==> src/rtl/hx711_reader_if.sv <==
// rtl/hx711_reader_if.sv - sample publication bundle from the HX711 reader
interface hx711_reader_if;
    logic signed [23:0] RAW_VAL;
    logic               DATA_VALID;
    logic               busy;

    modport master (output RAW_VAL, output DATA_VALID, output busy);
    modport slave  (input  RAW_VAL, input  DATA_VALID, input  busy);
endinterface

==> src/rtl/hx711_reader.sv <==
// rtl/hx711_reader.sv - HX711 24-bit ADC serial reader with gain pulses and power-down
module hx711_reader #(
    parameter int HALF_PERIOD   = 100,
    parameter int GAIN_PULSES   = 1,
    parameter int RESYNC_CYCLES = 8000
) (
    input  logic              clk_100MHz,
    input  logic              rst_n,
    input  logic              HX711_DOUT,
    input  logic              pwr_dn,
    output logic              HX711_PD_SCK,
    hx711_reader_if.master    out_if
);

    localparam int CNT_MAX = (RESYNC_CYCLES > HALF_PERIOD) ? RESYNC_CYCLES : HALF_PERIOD;
    localparam int CW      = $clog2(CNT_MAX + 1);

    typedef enum logic [2:0] {
        RESYNC,
        WAIT_HI,
        IDLE,
        SCK_HI,
        SCK_LO,
        DONE,
        PWRDN
    } state_t;

    state_t             state_q, state_d;
    logic [CW-1:0]      cyc_q, cyc_d;
    logic [4:0]         bit_q, bit_d;
    logic [23:0]        shift_q, shift_d;
    logic signed [23:0] raw_q, raw_d;
    logic               dv_q, dv_d;
    logic               sck_q, sck_d;
    logic               busy_q, busy_d;
    logic               dout_meta_q, dout_s_q;

    // Two-flop synchroniser for DOUT; idles high (not ready) out of reset
    always_ff @(posedge clk_100MHz or negedge rst_n) begin
        if (!rst_n) begin
            dout_meta_q <= 1'b1;
            dout_s_q    <= 1'b1;
        end else begin
            dout_meta_q <= HX711_DOUT;
            dout_s_q    <= dout_meta_q;
        end
    end

    // Next-state logic; PD_SCK, busy and the strobe follow the next state so they come straight from flops
    always_comb begin
        state_d = state_q;
        cyc_d   = cyc_q;
        bit_d   = bit_q;
        shift_d = shift_q;
        raw_d   = raw_q;

        case (state_q)
            RESYNC: begin
                if (cyc_q == CW'(RESYNC_CYCLES - 1)) begin
                    cyc_d   = '0;
                    state_d = pwr_dn ? PWRDN : WAIT_HI;
                end else begin
                    cyc_d = cyc_q + CW'(1);
                end
            end
            WAIT_HI: begin
                // A low DOUT left over from the last frame must not start another read
                if (dout_s_q) begin
                    state_d = IDLE;
                end else if (pwr_dn) begin
                    state_d = PWRDN;
                end
            end
            IDLE: begin
                if (pwr_dn) begin
                    state_d = PWRDN;
                end else if (!dout_s_q) begin
                    state_d = SCK_HI;
                    bit_d   = '0;
                    cyc_d   = '0;
                    shift_d = '0;
                end
            end
            SCK_HI: begin
                if (cyc_q == CW'(HALF_PERIOD - 1)) begin
                    cyc_d = '0;
                    // Gain/channel pulses carry no data, so only the first 24 are shifted
                    if (bit_q < 5'd24) begin
                        shift_d = {shift_q[22:0], dout_s_q};
                    end
                    state_d = SCK_LO;
                end else begin
                    cyc_d = cyc_q + CW'(1);
                end
            end
            SCK_LO: begin
                if (cyc_q == CW'(HALF_PERIOD - 1)) begin
                    cyc_d = '0;
                    if (bit_q == 5'(23 + GAIN_PULSES)) begin
                        state_d = DONE;
                        raw_d   = shift_q;
                    end else begin
                        bit_d   = bit_q + 5'd1;
                        state_d = SCK_HI;
                    end
                end else begin
                    cyc_d = cyc_q + CW'(1);
                end
            end
            DONE: begin
                state_d = WAIT_HI;
            end
            PWRDN: begin
                // HX711 comes back with DOUT high, so WAIT_HI re-arms cleanly
                if (!pwr_dn) begin
                    state_d = WAIT_HI;
                end
            end
            default: begin
                state_d = RESYNC;
                cyc_d   = '0;
            end
        endcase

        sck_d  = (state_d == RESYNC) || (state_d == SCK_HI) || (state_d == PWRDN);
        busy_d = (state_d == SCK_HI) || (state_d == SCK_LO);
        dv_d   = (state_d == DONE);
    end

    // State and registered outputs; PD_SCK is forced high as soon as reset asserts
    always_ff @(posedge clk_100MHz or negedge rst_n) begin
        if (!rst_n) begin
            state_q <= RESYNC;
            cyc_q   <= '0;
            bit_q   <= '0;
            shift_q <= '0;
            raw_q   <= '0;
            dv_q    <= 1'b0;
            sck_q   <= 1'b1;
            busy_q  <= 1'b0;
        end else begin
            state_q <= state_d;
            cyc_q   <= cyc_d;
            bit_q   <= bit_d;
            shift_q <= shift_d;
            raw_q   <= raw_d;
            dv_q    <= dv_d;
            sck_q   <= sck_d;
            busy_q  <= busy_d;
        end
    end

    assign HX711_PD_SCK      = sck_q;
    assign out_if.RAW_VAL    = raw_q;
    assign out_if.DATA_VALID = dv_q;
    assign out_if.busy       = busy_q;

endmodule

==> src/flat_wrapper.sv <==
// flat-port wrapper written by rule: the top's interface ports become plain ports
module hx711_reader_flat 
#(
    parameter int HALF_PERIOD   = 100,
    parameter int GAIN_PULSES   = 1,
    parameter int RESYNC_CYCLES = 8000
)
  (clk_100MHz, rst_n, HX711_DOUT, pwr_dn, HX711_PD_SCK, out_if_RAW_VAL, out_if_DATA_VALID, out_if_busy);
  hx711_reader_if out_if_i ();
  input  logic clk_100MHz;
  input  logic rst_n;
  input  logic HX711_DOUT;
  input  logic pwr_dn;
  output logic HX711_PD_SCK;
  output wire logic [$bits(out_if_i.RAW_VAL)-1:0] out_if_RAW_VAL;
  output wire logic [$bits(out_if_i.DATA_VALID)-1:0] out_if_DATA_VALID;
  output wire logic [$bits(out_if_i.busy)-1:0] out_if_busy;
  assign out_if_RAW_VAL = out_if_i.RAW_VAL;
  assign out_if_DATA_VALID = out_if_i.DATA_VALID;
  assign out_if_busy = out_if_i.busy;
  hx711_reader #(.HALF_PERIOD(HALF_PERIOD), .GAIN_PULSES(GAIN_PULSES), .RESYNC_CYCLES(RESYNC_CYCLES)) u_core (.clk_100MHz(clk_100MHz), .rst_n(rst_n), .HX711_DOUT(HX711_DOUT), .pwr_dn(pwr_dn), .HX711_PD_SCK(HX711_PD_SCK), .out_if(out_if_i));
endmodule
==> config.mk <==
export PLATFORM = ihp-sg13g2
export DESIGN_NAME = hx711_reader_flat
export DESIGN_NICKNAME = d
export VERILOG_FILES = /design/src/rtl/hx711_reader_if.sv /design/src/rtl/hx711_reader.sv /design/src/flat_wrapper.sv
export SDC_FILE = /design/constraint.sdc
export NUM_CORES = 1
export LEC_CHECK = 0
export CAP_MARGIN = 40
export CORE_AREA = 20 20 113 153
export CTS_CLUSTER_DIAMETER = 100
export CTS_CLUSTER_SIZE = 8
export DETAILED_ROUTE_END_ITERATION = 8
export DIE_AREA = 0 0 133 173
export DONT_BUFFER_PORTS = 1
export PLACE_DENSITY = 0.68
export SYNTH_ARGS = -nofsm -noshare
export SYNTH_HDL_FRONTEND = slang
export SYNTH_SLANG_ARGS = --single-unit
==> constraint.sdc <==
create_clock -name clk_100MHz -period 4.3 [get_ports clk_100MHz]
set_clock_uncertainty 0.2 [all_clocks]
set_input_delay 0.215 -clock clk_100MHz [delete_from_list [all_inputs] [get_ports clk_100MHz]]
set_output_delay 0.215 -clock clk_100MHz [all_outputs]
set_load 0.01 [all_outputs]
After elaboration in Yosys (flattened, before gate mapping). Index checks and enable logic that the tools add are counted.

Add/sub/neg operators: 2. Multipliers: 0. Div/mod/pow operators: 0. Magnitude comparators: 1. Equal/unequal tests: 19. Shift operators: 0. Muxes and demuxes: 26. Bitwise operators: 1. Reduce and logical (&&, ||, !) cells: 13.

Operators by type and width (count): 24-bit 2-to-1 mux (4); 13-bit 2-to-1 mux (4); 13-bit one-hot mux with 4 select lines (1); 24-bit one-hot mux with 2 select lines (1); 3-bit 2-to-1 mux (10); 3-bit one-hot mux with 7 select lines (1); 5-bit 2-to-1 mux (4); 3-bit equality test, second input constant (6); 13-bit by 1-bit adder with 13-bit output, second input constant (1); 13-bit equality test, second input constant (1); 13-bit by 7-bit equality test with 1-bit output, second input constant (1); 5-bit one-hot mux with 2 select lines (1); 5-bit AND reduction (2); 3-bit by 2-bit equality test with 1-bit output, second input constant (3); 3-bit logical NOT (2); 2-bit by 1-bit inequality test with 1-bit output, second input constant (3); 2-bit inequality test, second input constant (3); 3-bit AND reduction (2); 5-bit by 1-bit adder with 5-bit output, second input constant (1); 5-bit equality test, second input constant (1); 5-bit less-than comparator, second input constant (1); 2-bit nonzero test (2); 3-bit by 1-bit equality test with 1-bit output, second input constant (1); 1-bit logical OR (3); other kinds (3) (3).

Register bits after elaboration: 74. Bits in latches: 0. Bits in writable memories: 0. Memory bits (read-only): 0. Input bits: 4. Output and inout port bits: 27. Word-level logic and storage cells: 72. Memories: 0.

Logic depth before layout (Yosys ltp). Gate-level depths: netlist (run 1).

Word-level depth: 7. Depth in mapped cells: 8. Depth with buffers taken out: 6.

Worst setup path after synthesis (run 1). OpenSTA, ideal clock, no wires.

Path kind: reg2reg. From: register u_core.cyc_q[8]. To: register u_core.raw_q[10] (netlist: u_core.out_if.RAW_VAL[10]). Setup time: 0.122 ns. Arrival time: 1.279 ns. Required time: 3.978 ns. Slack: 2.699 ns. Cell stages (with the launch flop): 8. Path buffers: 2. Clock period less this slack: 1.601 ns. Path through: dfrbpq_1 -> or4_1 -> or3_1 -> nor3_2 -> nor2b_1 -> buf_2 -> buf_4 -> mux2_1.

Longest elaborated chain between the ends: 2.

RTL lines: start, declared (line hx711_reader.sv:29) `logic [CW-1:0] cyc_q, cyc_d;`; start signal, assigned (line hx711_reader.sv:143) `cyc_q <= cyc_d;`; 13-bit by 7-bit equality test with 1-bit output (line hx711_reader.sv:97) `if (cyc_q == CW'(HALF_PERIOD - 1)) begin`; 3-bit AND reduction (no line); end signal, assigned (line hx711_reader.sv:146) `raw_q <= raw_d;`; end, declared (line hx711_reader.sv:32) `logic signed [23:0] raw_q, raw_d;`.

Every way passes these cells. A chain may end at the register's enable or synchronous reset.

Final worst setup path (run 1).
From: register u_core.cyc_q[8]. To: register u_core.raw_q[15] (netlist: u_core.out_if.RAW_VAL[15]).

The elaborated chain is that of the path after synthesis.

==> results of run 1 <==
==> registers in the layout (all words and copies together), names as in the netlist <==
| register | count |
|---|---|
| u_core.dout_s_q | 1 |
| u_core.cyc_q | 13 |
| u_core.out_if.RAW_VAL | 24 |
| u_core.out_if.busy | 1 |
| u_core.state_q | 3 |
| u_core.bit_q | 5 |
| u_core.out_if.DATA_VALID | 1 |
| u_core.HX711_PD_SCK | 1 |
| u_core.shift_q | 24 |
| u_core.dout_meta_q | 1 |
==> power groups by stage <==
stage	registers, W	logic [W]	clock network, W
after CTS	0.000923	0.0000136	0.000470
final	0.000920	0.0000162	0.000460
after floorplan	0.000930	0.00000227	0
after detailed placement	0.000929	0.00000261	0
after global routing	0.000920	0.0000180	0.000493
after global placement	0.000929	0.00000261	0
==> layer usage <==
metal / global-route usage (%) / vias to the layer above / part of all wire, %
Metal2: 14.7 / 974 / 55
Metal5: 0 / - / 0.13
Metal4: 0.261 / 3 / 5.2
Metal1: - / 1169 / -
Metal3: 7.57 / 61 / 39
==> worst min-delay path by stage <==
stage,from,endpoint,slack (ps),depth (start not counted)
floorplan,u_core.dout_meta_q$_DFF_PN1_,u_core.dout_s_q$_DFF_PN1_,-20,0
global placement,u_core.dout_meta_q$_DFF_PN1_,u_core.dout_s_q$_DFF_PN1_,-20,0
detailed placement,u_core.dout_meta_q$_DFF_PN1_,u_core.dout_s_q$_DFF_PN1_,-20,0
CTS,pwr_dn,u_core.state_q[0]$_DFF_PN0_,3,3
global route,pwr_dn,u_core.state_q[0]$_DFF_PN0_,20,3
finish,pwr_dn,u_core.state_q[0]$_DFF_PN0_,10,3
==> cell type report <==
class,count,area share [%]
clock inverters,6,0.503
multi-input cells,181,31.2
clock buffers,17,6.03
flip-flops and latches,74,55.8
repair buffers,29,3.80
inverters,32,2.68
==> timing repair <==
item | in CTS | in global routing
hold buffers | 4 | 0
endpoints found under the hold margin | 84 | 0
setup buffers | 0 | 0
==> per-stage QoR <==
step | power [W] | utilization, %
floorplan | 0.000932 | -
global placement | 0.000932 | 49.6
detailed placement | 0.000932 | 49.6
CTS | 0.00141 | 53.8
global route | 0.00143 | 54.6
finish | 0.00140 | 54.6
==> kinds of logic (layout without fill, tap and decap cells) <==
family,count (synthesis),after routing,synth area share [%]
AND/OR/NAND/NOR,98,98,15.2
flip-flops,74,74,61.3
AO/OA/AOI/OAI,42,42,7.34
buffers and inverters,42,84,4.51
multiplexers,26,26,8.01
XOR/XNOR,15,15,3.68
==> worst max-delay path, cell delays in order (launching register included) <==
cell and delay (ps):
dfrbpq_1 220, or4_1 250, or3_1 180, nor3_2 190
nor2b_1 230, buf_1 230, buf_1 240, mux2_1 200
==> cells in the final DEF, fill, tap and decap left out, drive strengths merged <==
master | synthesis | routed
or4 | 3 | 3
dfrbpq | 74 | 74
a22oi | 27 | 27
mux2 | 26 | 26
nor2 | 21 | 21
a21oi | 7 | 7
nor3 | 7 | 7
nand4 | 8 | 8
inv | 32 | 38
nand2b | 7 | 7
and2 | 5 | 5
xnor2 | 5 | 5
or2 | 2 | 2
nand2 | 16 | 16
nor2b | 9 | 9
buf | 10 | 42
o21ai | 7 | 7
or3 | 1 | 1
nand3b | 2 | 2
a221oi | 1 | 1
dlygate4sd3 | 0 | 4
and3 | 1 | 1
nand3 | 10 | 10
xor2 | 10 | 10
nor4 | 6 | 6
==> flow_summary_export.csv, run 1 <==
group,metric,value,unit
sta,drv_slew,0,
cts,cts-resized-gates,0,
power,p_sw_share,13.5,%
route,num_vias,2207,
route,ant_nets,0,
worst_setup_path,required,4320,ps
synthesis,ys_top_cells_by_area,"dfrbpq_1, mux2_1, a22oi_1",
route,drc_errors,0,
sta,hold_ws,15.0,ps
synthesis,ys_seq_elements,74,
synthesis,syn-mean-instance-area,19.9,sq um
cts,ctsHtreeMaxLevel,4,
floorplan,tapCellCount,0,
route,drt_iter0_markers,117,
worst_setup_path,criticalPathCategory,"reg -> reg",
worst_setup_path,reg2reg_depth,7,
cts,cts.sinks,74,
grt,antenna_found_initial,0,
sta,drv_fanout,1,
floorplan,io_pins,31,
sta,clock.fmax,487,MHz
sta,fin_tns_setup,0,ps
route,first_pass_iters,4,
place,place_congestion,0.472,
sta,rsz0062_at_grt,"no",
place,post-place-ws,2260,ps
sta,worst_slack,2250,ps
floorplan,die_area,23000,sq um
finish,fillerInstances,626,
worst_setup_path,cp-startpoint,"u_core.cyc_q[8]$_DFFE_PN0P_",
floorplan,die_height,173,microns
worst_setup_path,r2r_end,"u_core.out_if.RAW_VAL[15]$_DFFE_PN0P_",
cts,cts_made_buffers,17,
cts,clock_latency,340,ps
hold_path,worstHoldPathType,"in -> reg",
route,dr_wl_metal4,467,microns
synthesis,ys_seq_area_share,61.3,%
cts,clk_path_buf_depth,2,
cts,path_clk_slew,30,ps
route,wl_per_cell,26.7,microns
finish,stdcell_count,339,
worst_setup_path,worstSetupEndpointType,"register",
synthesis,synth_top_area_share,61.3,%
worst_setup_path,worstSetupStartpointType,"register",
route,dr_wl_metal3,3560,microns
job,cap_violations,0,
route,metal2_length,5010,microns
grt,grt_pass1_wl,13900,microns
sta,setup_viol,0,
power,vdd_drop_max,1.69,mV
synthesis,synth_nets,301,
cts,root_buffer,"buf_4",
power,p_per_area,215,nW/um^2
sta,hold_viol,0,
floorplan,rows,34,
finish,drive_gt1_share,6.19,%
sta,finalCritPeriodShare,47.8,%
finish,num-nets-final,339,
finish,area_growth,9.78,%
place,hpwlAfterDp,6190,microns
power,p_sw,0.000188,W
synthesis,postSynthCellCount,297,
power,clkPwrFrac,33.0,%
worst_setup_path,r2r_slack,2250,ps
synthesis,syn_area,5920,sq um
grt,grt_pass1_vias,2175,
synthesis,synth_ff_type,"dfrbpq_1",
place,place_area,5910,sq um
worst_setup_path,r2r-start,"u_core.cyc_q[8]$_DFFE_PN0P_",
synthesis,synth_cell_types,30,
floorplan,core_area,11900,sq um
cts,tritoncts,"done",
floorplan,start_util,49.7,%
worst_setup_path,path_max_fanout,8,
finish,multi_input_area,2020,sq um
place,portBuffers,0,
sta,min_period,2050,ps
grt,grt_overflow_total,0,
synthesis,yosys_warnings,1,
finish,regArea,3630,sq um
synthesis,post-synth-top-count-cell,"dfrbpq_1",
synthesis,yosys.area.top_type,"dfrbpq_1",
grt,grt_max_degree,75,
synthesis,synth.top_cells.by_count,"dfrbpq_1, inv_1, a22oi_1",
worst_setup_path,cp-endpoint,"u_core.out_if.RAW_VAL[15]$_DFFE_PN0P_",
power,power.leakage,375,nW
finish,num_antenna_cells,0,
grt,track_usage,5.41,%
place,dp_cells,299,
power,p_comb_share,1.2,%
route,viasPerCell,6.51,
power,p_int,0.00121,W
worst_setup_path,critPathArrivalTime,2070,ps
route,routed_wl,9050,microns
sta,slew_headroom,83.8,%
sta,worst_pin_slew,405,ps
floorplan,die_w,133,microns
status,violations,"fanout limit",
status,status,"finished with violations",
power,p_seq_share,65.9,%
finish,final_area,6500,sq um
(Power assumes the default switching activity.)
==> run 2: changes to the inputs <==
==> constraint.sdc (replaced) <==
create_clock -name clk_100MHz -period 2.1 [get_ports clk_100MHz]
set_clock_uncertainty 0.2 [all_clocks]
set_input_delay 0.105 -clock clk_100MHz [delete_from_list [all_inputs] [get_ports clk_100MHz]]
set_output_delay 0.105 -clock clk_100MHz [all_outputs]
set_load 0.01 [all_outputs]
==> run 2 against run 1 <==
  * Critical endpoint is now u_core.shift_q[12]$_DFFE_PN0P_
  * Critical path depth is the same
  * Via count shrank 2.2%
  * Utilization grew 0.11 points
  * The flow still finishes with violations (fanout limit)
  * Clock-buffer cell count is the same
  * Combinational power grew 100%
  * Worst setup slack lost 2000 ps
  * Final area grew 0.20%
  * Global-route usage grew 0.19 points
  * Sequential cell count is the same
  * Register-to-register slack lost 2000 ps
==> flow_summary_export.csv, run 2 (same netlist as run 1, synthesis figures left out) <==
group,metric,value,unit
status,status,"finished with violations",
status,violations,"fanout limit",
floorplan,rows,34,
cts,root_buffer,"buf_4",
finish,mostFrequentLayoutCells,"dfrbpq_1, inv_1, a22oi_1, mux2_1, nor2_1",
hold_path,worstHoldPathType,"reg -> reg",
route,viasPerCell,6.50,
sta,drv_slew,0,
power,p_per_area,440,nW/um^2
worst_setup_path,required,2120,ps
worst_setup_path,worstSetupStartpointType,"register",
sta,min_period,1850,ps
worst_setup_path,cp_num_buf_inv,3,
route,drc_errors,0,
floorplan,die_area,23000,sq um
floorplan,die_height,173,microns
power,power.leakage,379,nW
finish,multi_input_area,2020,sq um
cts,cts-resized-gates,0,
cts,cts_made_buffers,17,
grt,grt_overflow_total,0,
worst_setup_path,path_cells,"buf_1 > nand2b_1 > nor4_1 > o21ai_1 > buf_1 > a22oi_1 > inv_1",
job,cap_violations,0,
finish,num-nets-final,332,
route,drt_iter0_markers,104,
finish,num_antenna_cells,0,
sta,setup_viol,0,
floorplan,start_util,49.7,%
finish,area_growth,10.0,%
worst_setup_path,cpPeakStageDelay,370,ps
route,routed_wl,8710,microns
power,vdd_drop_max,4.49,mV
grt,grt_pass1_wl,14300,microns
worst_setup_path,worstSetupEndpointType,"register",
worst_setup_path,critPathArrivalTime,1870,ps
grt,grt_pass1_vias,2237,
grt,antenna_found_initial,0,
sta,clock.fmax,540,MHz
floorplan,core_area,11900,sq um
finish,drive_gt1_share,6.93,%
worst_setup_path,cp_common_cell,"buf_1",
floorplan,tapCellCount,0,
sta,fin_tns_setup,0,ps
route,wl_per_cell,26.2,microns
cts,cts.sinks,74,
place,place_congestion,0.476,
cts,ctsHtreeMaxLevel,4,
sta,worst_pin_slew,478,ps
power,power,0.00286,W
cts,tritoncts,"done",
sta,drv_fanout,2,
cts,clk_path_buf_depth,2,
finish,fillerInstances,617,
finish,layout_commonest_cell,"dfrbpq_1",
place,hpwlAfterDp,6160,microns
grt,grt_max_degree,75,
floorplan,die_w,133,microns
worst_setup_path,cp-startpoint,"u_core.state_q[0]$_DFF_PN0_",
route,num_vias,2158,
floorplan,io_pins,31,
sta,hold_viol,0,
finish,regArea,3630,sq um
worst_setup_path,cp_slowest_cell,"nor4_1",
grt,track_usage,5.60,%
route,ant_nets,0,
worst_setup_path,cpLargestDelayFamily,"simple AND/OR/NAND/NOR gates",
worst_setup_path,path_max_fanout,8,
cts,clock_latency,340,ps
hold_path,hp-start,"u_core.shift_q[14]$_DFFE_PN0P_",
cts,path_clk_slew,30,ps
sta,rsz0062_at_grt,"no",
route,first_pass_iters,4,
sta,slew_headroom,80.9,%
worst_setup_path,criticalPathCategory,"reg -> reg",
worst_setup_path,r2r-start,"u_core.state_q[0]$_DFF_PN0_",
place,portBuffers,0,
sta,finalCritPeriodShare,88.1,%
[run 2: cell type report]
type,count,share of cell area [%]
Timing Repair Buffer,22,3.99
Multi-Input combinational cell,181,31.1
Clock inverter,6,0.502
Inverter,32,2.68
Clock buffer,17,6.02
Sequential cell,74,55.7
[run 2: power breakdown]
part | switching (W) | internal (W) | total [W]
clock | 0.000361 | 0.000582 | 0.000943
combinational | 0.0000212 | 0.0000115 | 0.0000327
sequential | 0.00000243 | 0.00188 | 0.00188
[run 2: path summary, 6_finish.rpt]
| check | end | slack, ps | depth (start not counted) |
|---|---|---|---|
| max | u_core.shift_q[12]$_DFFE_PN0P_ | 250 | 7 |
| min | u_core.shift_q[15]$_DFFE_PN0P_ | 120 | 2 |
| max reg2reg | u_core.shift_q[12]$_DFFE_PN0P_ | 250 | 7 |
| min reg2reg | u_core.shift_q[15]$_DFFE_PN0P_ | 120 | 2 |
| max in group asynchronous | u_core.out_if.RAW_VAL[7]$_DFFE_PN0P_ | 1370 | 2 |
| min in group asynchronous | u_core.cyc_q[3]$_DFFE_PN0P_ | 250 | 2 |
[run 2: what timing repair did]
item	CTS	global route
endpoints found under the hold margin	88	74
endpoints found under the setup margin	0	0
setup buffers	0	0
hold buffers	4	2
[run 2: worst register-to-register path, stage by stage (launching register included)]
cell and delay (ps):
dfrbpq_1 180, buf_1 140, nand2b_1 160, nor4_1 370, o21ai_1 290, buf_1 200
a22oi_1 150, inv_1 50
[run 2: metrics by stage]
| stage | hold WS (ps) | util [%] | cells | area, sq um | worst slack [ps] |
|---|---|---|---|---|---|
| after floorplan | -44.2 | - | 297 | 5920 | 499 |
| after global placement | -41.4 | 50.0 | 303 | 5960 | 333 |
| after detailed placement | -41.3 | 50.0 | 303 | 5960 | 263 |
| after CTS | -317 | 54.1 | 330 | 6450 | 251 |
| after global routing | 123 | 54.7 | 332 | 6510 | 42.7 |
| final | 118 | 54.7 | 332 | 6510 | 250 |
[run 2: metal layers]
layer | vias to the layer above | share of wire (%) | wire length, microns | global-route usage (%)
Metal2 | 958 | 58 | 5050 | 15.4
Metal4 | 0 | 3.2 | 281 | 0
Metal1 | 1157 | - | - | -
Metal5 | - | 0 | 0 | 0
Metal3 | 43 | 39 | 3380 | 7.88
==> run 3: changes to the inputs <==
--- a/config.mk
+++ b/config.mk
@@ -6,13 +6,15 @@
 export NUM_CORES = 1
 export LEC_CHECK = 0
 export CAP_MARGIN = 40
+export CELL_PAD_IN_SITES_DETAIL_PLACEMENT = 1
+export CELL_PAD_IN_SITES_GLOBAL_PLACEMENT = 1
 export CORE_AREA = 20 20 113 153
 export CTS_CLUSTER_DIAMETER = 100
 export CTS_CLUSTER_SIZE = 8
 export DETAILED_ROUTE_END_ITERATION = 8
 export DIE_AREA = 0 0 133 173
 export DONT_BUFFER_PORTS = 1
-export PLACE_DENSITY = 0.68
+export PLACE_DENSITY_LB_ADDON = 0.1
 export SYNTH_ARGS = -nofsm -noshare
 export SYNTH_HDL_FRONTEND = slang
 export SYNTH_SLANG_ARGS = --single-unit
==> run 3 against run 2 <==
  * The run still ends with fanout limit unresolved
  * Non-clock buffer count up 7
  * Utilization up 0.67 points
  * Total power up 0.10%
  * Register-to-register slack better by 70 ps
  * Critical path depth unchanged
  * Cell count up 2.1%
  * Largest power group unchanged
==> flow_summary_export.csv, run 3 (same netlist as run 1, synthesis figures left out) <==
group,metric,value,unit
status,status,"finished with violations",
status,violations,"fanout limit",
hold_path,hp-start,"u_core.shift_q[11]$_DFFE_PN0P_",
power,vdd_drop_max,3.26,mV
cts,tritoncts,"done",
finish,area_growth,11.3,%
cts,path_clk_slew,30,ps
place,hpwlAfterDp,6960,microns
sta,drv_fanout,2,
cts,root_buffer,"buf_4",
sta,finalCritPeriodShare,85.0,%
cts,ctsHtreeMaxLevel,4,
worst_setup_path,critPathArrivalTime,1790,ps
sta,fin_tns_setup,0,ps
floorplan,die_area,23000,sq um
hold_path,hold_path_end,"u_core.shift_q[12]$_DFFE_PN0P_",
cts,clk_path_buf_depth,2,
worst_setup_path,reg2reg_depth,7,
worst_setup_path,r2r_slack,320,ps
grt,grt_max_degree,75,
route,num_vias,2170,
sta,slew_headroom,84.8,%
power,power.leakage,344,nW
sta,hold_viol,0,
worst_setup_path,r2r-start,"u_core.cyc_q[8]$_DFFE_PN0P_",
floorplan,tapCellCount,0,
worst_setup_path,required,2110,ps
route,drt_iter0_markers,112,
grt,grt_overflow_total,0,
power,power,0.00286,W
route,first_pass_iters,4,
route,wl_per_cell,27.9,microns
finish,num-nets-final,339,
floorplan,io_pins,31,
floorplan,die_w,133,microns
grt,grt_pass1_vias,2238,
worst_setup_path,r2r_end,"u_core.shift_q[4]$_DFFE_PN0P_",
cts,cts.sinks,74,
grt,track_usage,6.06,%
place,dp_cells,310,
floorplan,start_util,49.7,%
hold_path,worstHoldPathType,"reg -> reg",
sta,clock.fmax,560,MHz
sta,setup_viol,0,
finish,final_util,55.3,%
floorplan,die_height,173,microns
route,drc_errors,0,
cts,cts_made_buffers,17,
sta,rsz0062_at_grt,"no",
route,routed_wl,9460,microns
finish,drive_gt1_share,8.26,%
sta,min_period,1780,ps
power,p_per_area,435,nW/um^2
sta,drv_slew,0,
grt,grt_pass1_wl,15300,microns
place,portBuffers,0,
grt,antenna_found_initial,0,
finish,num_antenna_cells,0,
worst_setup_path,worstSetupStartpointType,"register",
worst_setup_path,criticalPathCategory,"reg -> reg",
floorplan,core_area,11900,sq um
job,cap_violations,0,
hold_path,whs_path_depth,2,
sta,worst_pin_slew,382,ps
finish,mostFrequentLayoutCells,"dfrbpq_1, inv_1, a22oi_1, mux2_1, nor2_1",
finish,layout_commonest_cell,"dfrbpq_1",
worst_setup_path,worstSetupEndpointType,"register",
worst_setup_path,path_max_fanout,7,
route,viasPerCell,6.40,
route,ant_nets,0,
place,place_congestion,0.462,
finish,stdcell_count,339,
cts,postCtsSetupRepairBufs,0,
floorplan,rows,34,
cts,clock_latency,330,ps
-- run 3: cell count changes in the layout (fill, tap and decap cells not counted), sizes merged --
| cell | previous run | this run |
|---|---|---|
| buf | 34 | 41 |
-- run 3: critical path: stages, from the launching register on --
cell,delay (ps)
dfrbpq_1,210
or4_1,240
or3_1,180
nor3_1,190
nor2b_1,360
buf_1,170
a22oi_1,70
inv_1,40
-- run 3: cell type report --
type                            instances  area, sq um
Timing Repair Buffer                   29          339
Clock buffer                           17          392
Clock inverter                          6         32.7
Inverter                               32          174
Multi-Input combinational cell        181         2020
Sequential cell                        74         3630
Fill cell                             725         5320
-- run 3: worst max-delay path by stage --
stage          slack (ps)                                    end                         from
6_report              320          u_core.shift_q[4]$_DFFE_PN0P_  u_core.cyc_q[8]$_DFFE_PN0P_
5_1_grt               170          u_core.shift_q[4]$_DFFE_PN0P_  u_core.cyc_q[8]$_DFFE_PN0P_
2_1_floorplan         500  u_core.out_if.RAW_VAL[10]$_DFFE_PN0P_  u_core.cyc_q[8]$_DFFE_PN0P_
3_5_place_dp          320          u_core.shift_q[4]$_DFFE_PN0P_  u_core.cyc_q[8]$_DFFE_PN0P_
3_3_place_gp          360         u_core.shift_q[20]$_DFFE_PN0P_  u_core.cyc_q[8]$_DFFE_PN0P_
4_1_cts               310          u_core.shift_q[4]$_DFFE_PN0P_  u_core.cyc_q[8]$_DFFE_PN0P_
-- run 3: power by group --
part / switching [W] / internal, W / total, W
registers: 0.00000229 / 0.00188 / 0.00188
clock network: 0.000365 / 0.000581 / 0.000946
logic: 0.0000217 / 0.0000115 / 0.0000332
-- run 3: timing repair --
item,4_1_cts,5_1_grt
endpoints found under the setup margin,0,0
endpoints found under the hold margin,86,74
hold buffers,4,2
gates resized for setup,0,0
-- run 3: metrics by stage --
| step | setup slack (ps) | hold slack, ps | cell area (sq um) |
|---|---|---|---|
| floorplan | 499 | -44.2 | 5920 |
| global placement | 355 | -43.0 | 6040 |
| detailed placement | 323 | -39.7 | 6040 |
| CTS | 314 | -304 | 6530 |
| global route | 171 | 129 | 6590 |
| finish | 315 | 116 | 6590 |
-- run 3: metal layers --
metal	up-vias	track usage, %	share of wire, %	wire length [microns]
Metal5	-	0	0	0
Metal4	0	0.0402	0.48	45
Metal3	10	8.16	38	3570
Metal2	995	17.1	62	5850
Metal1	1165	-	-	-
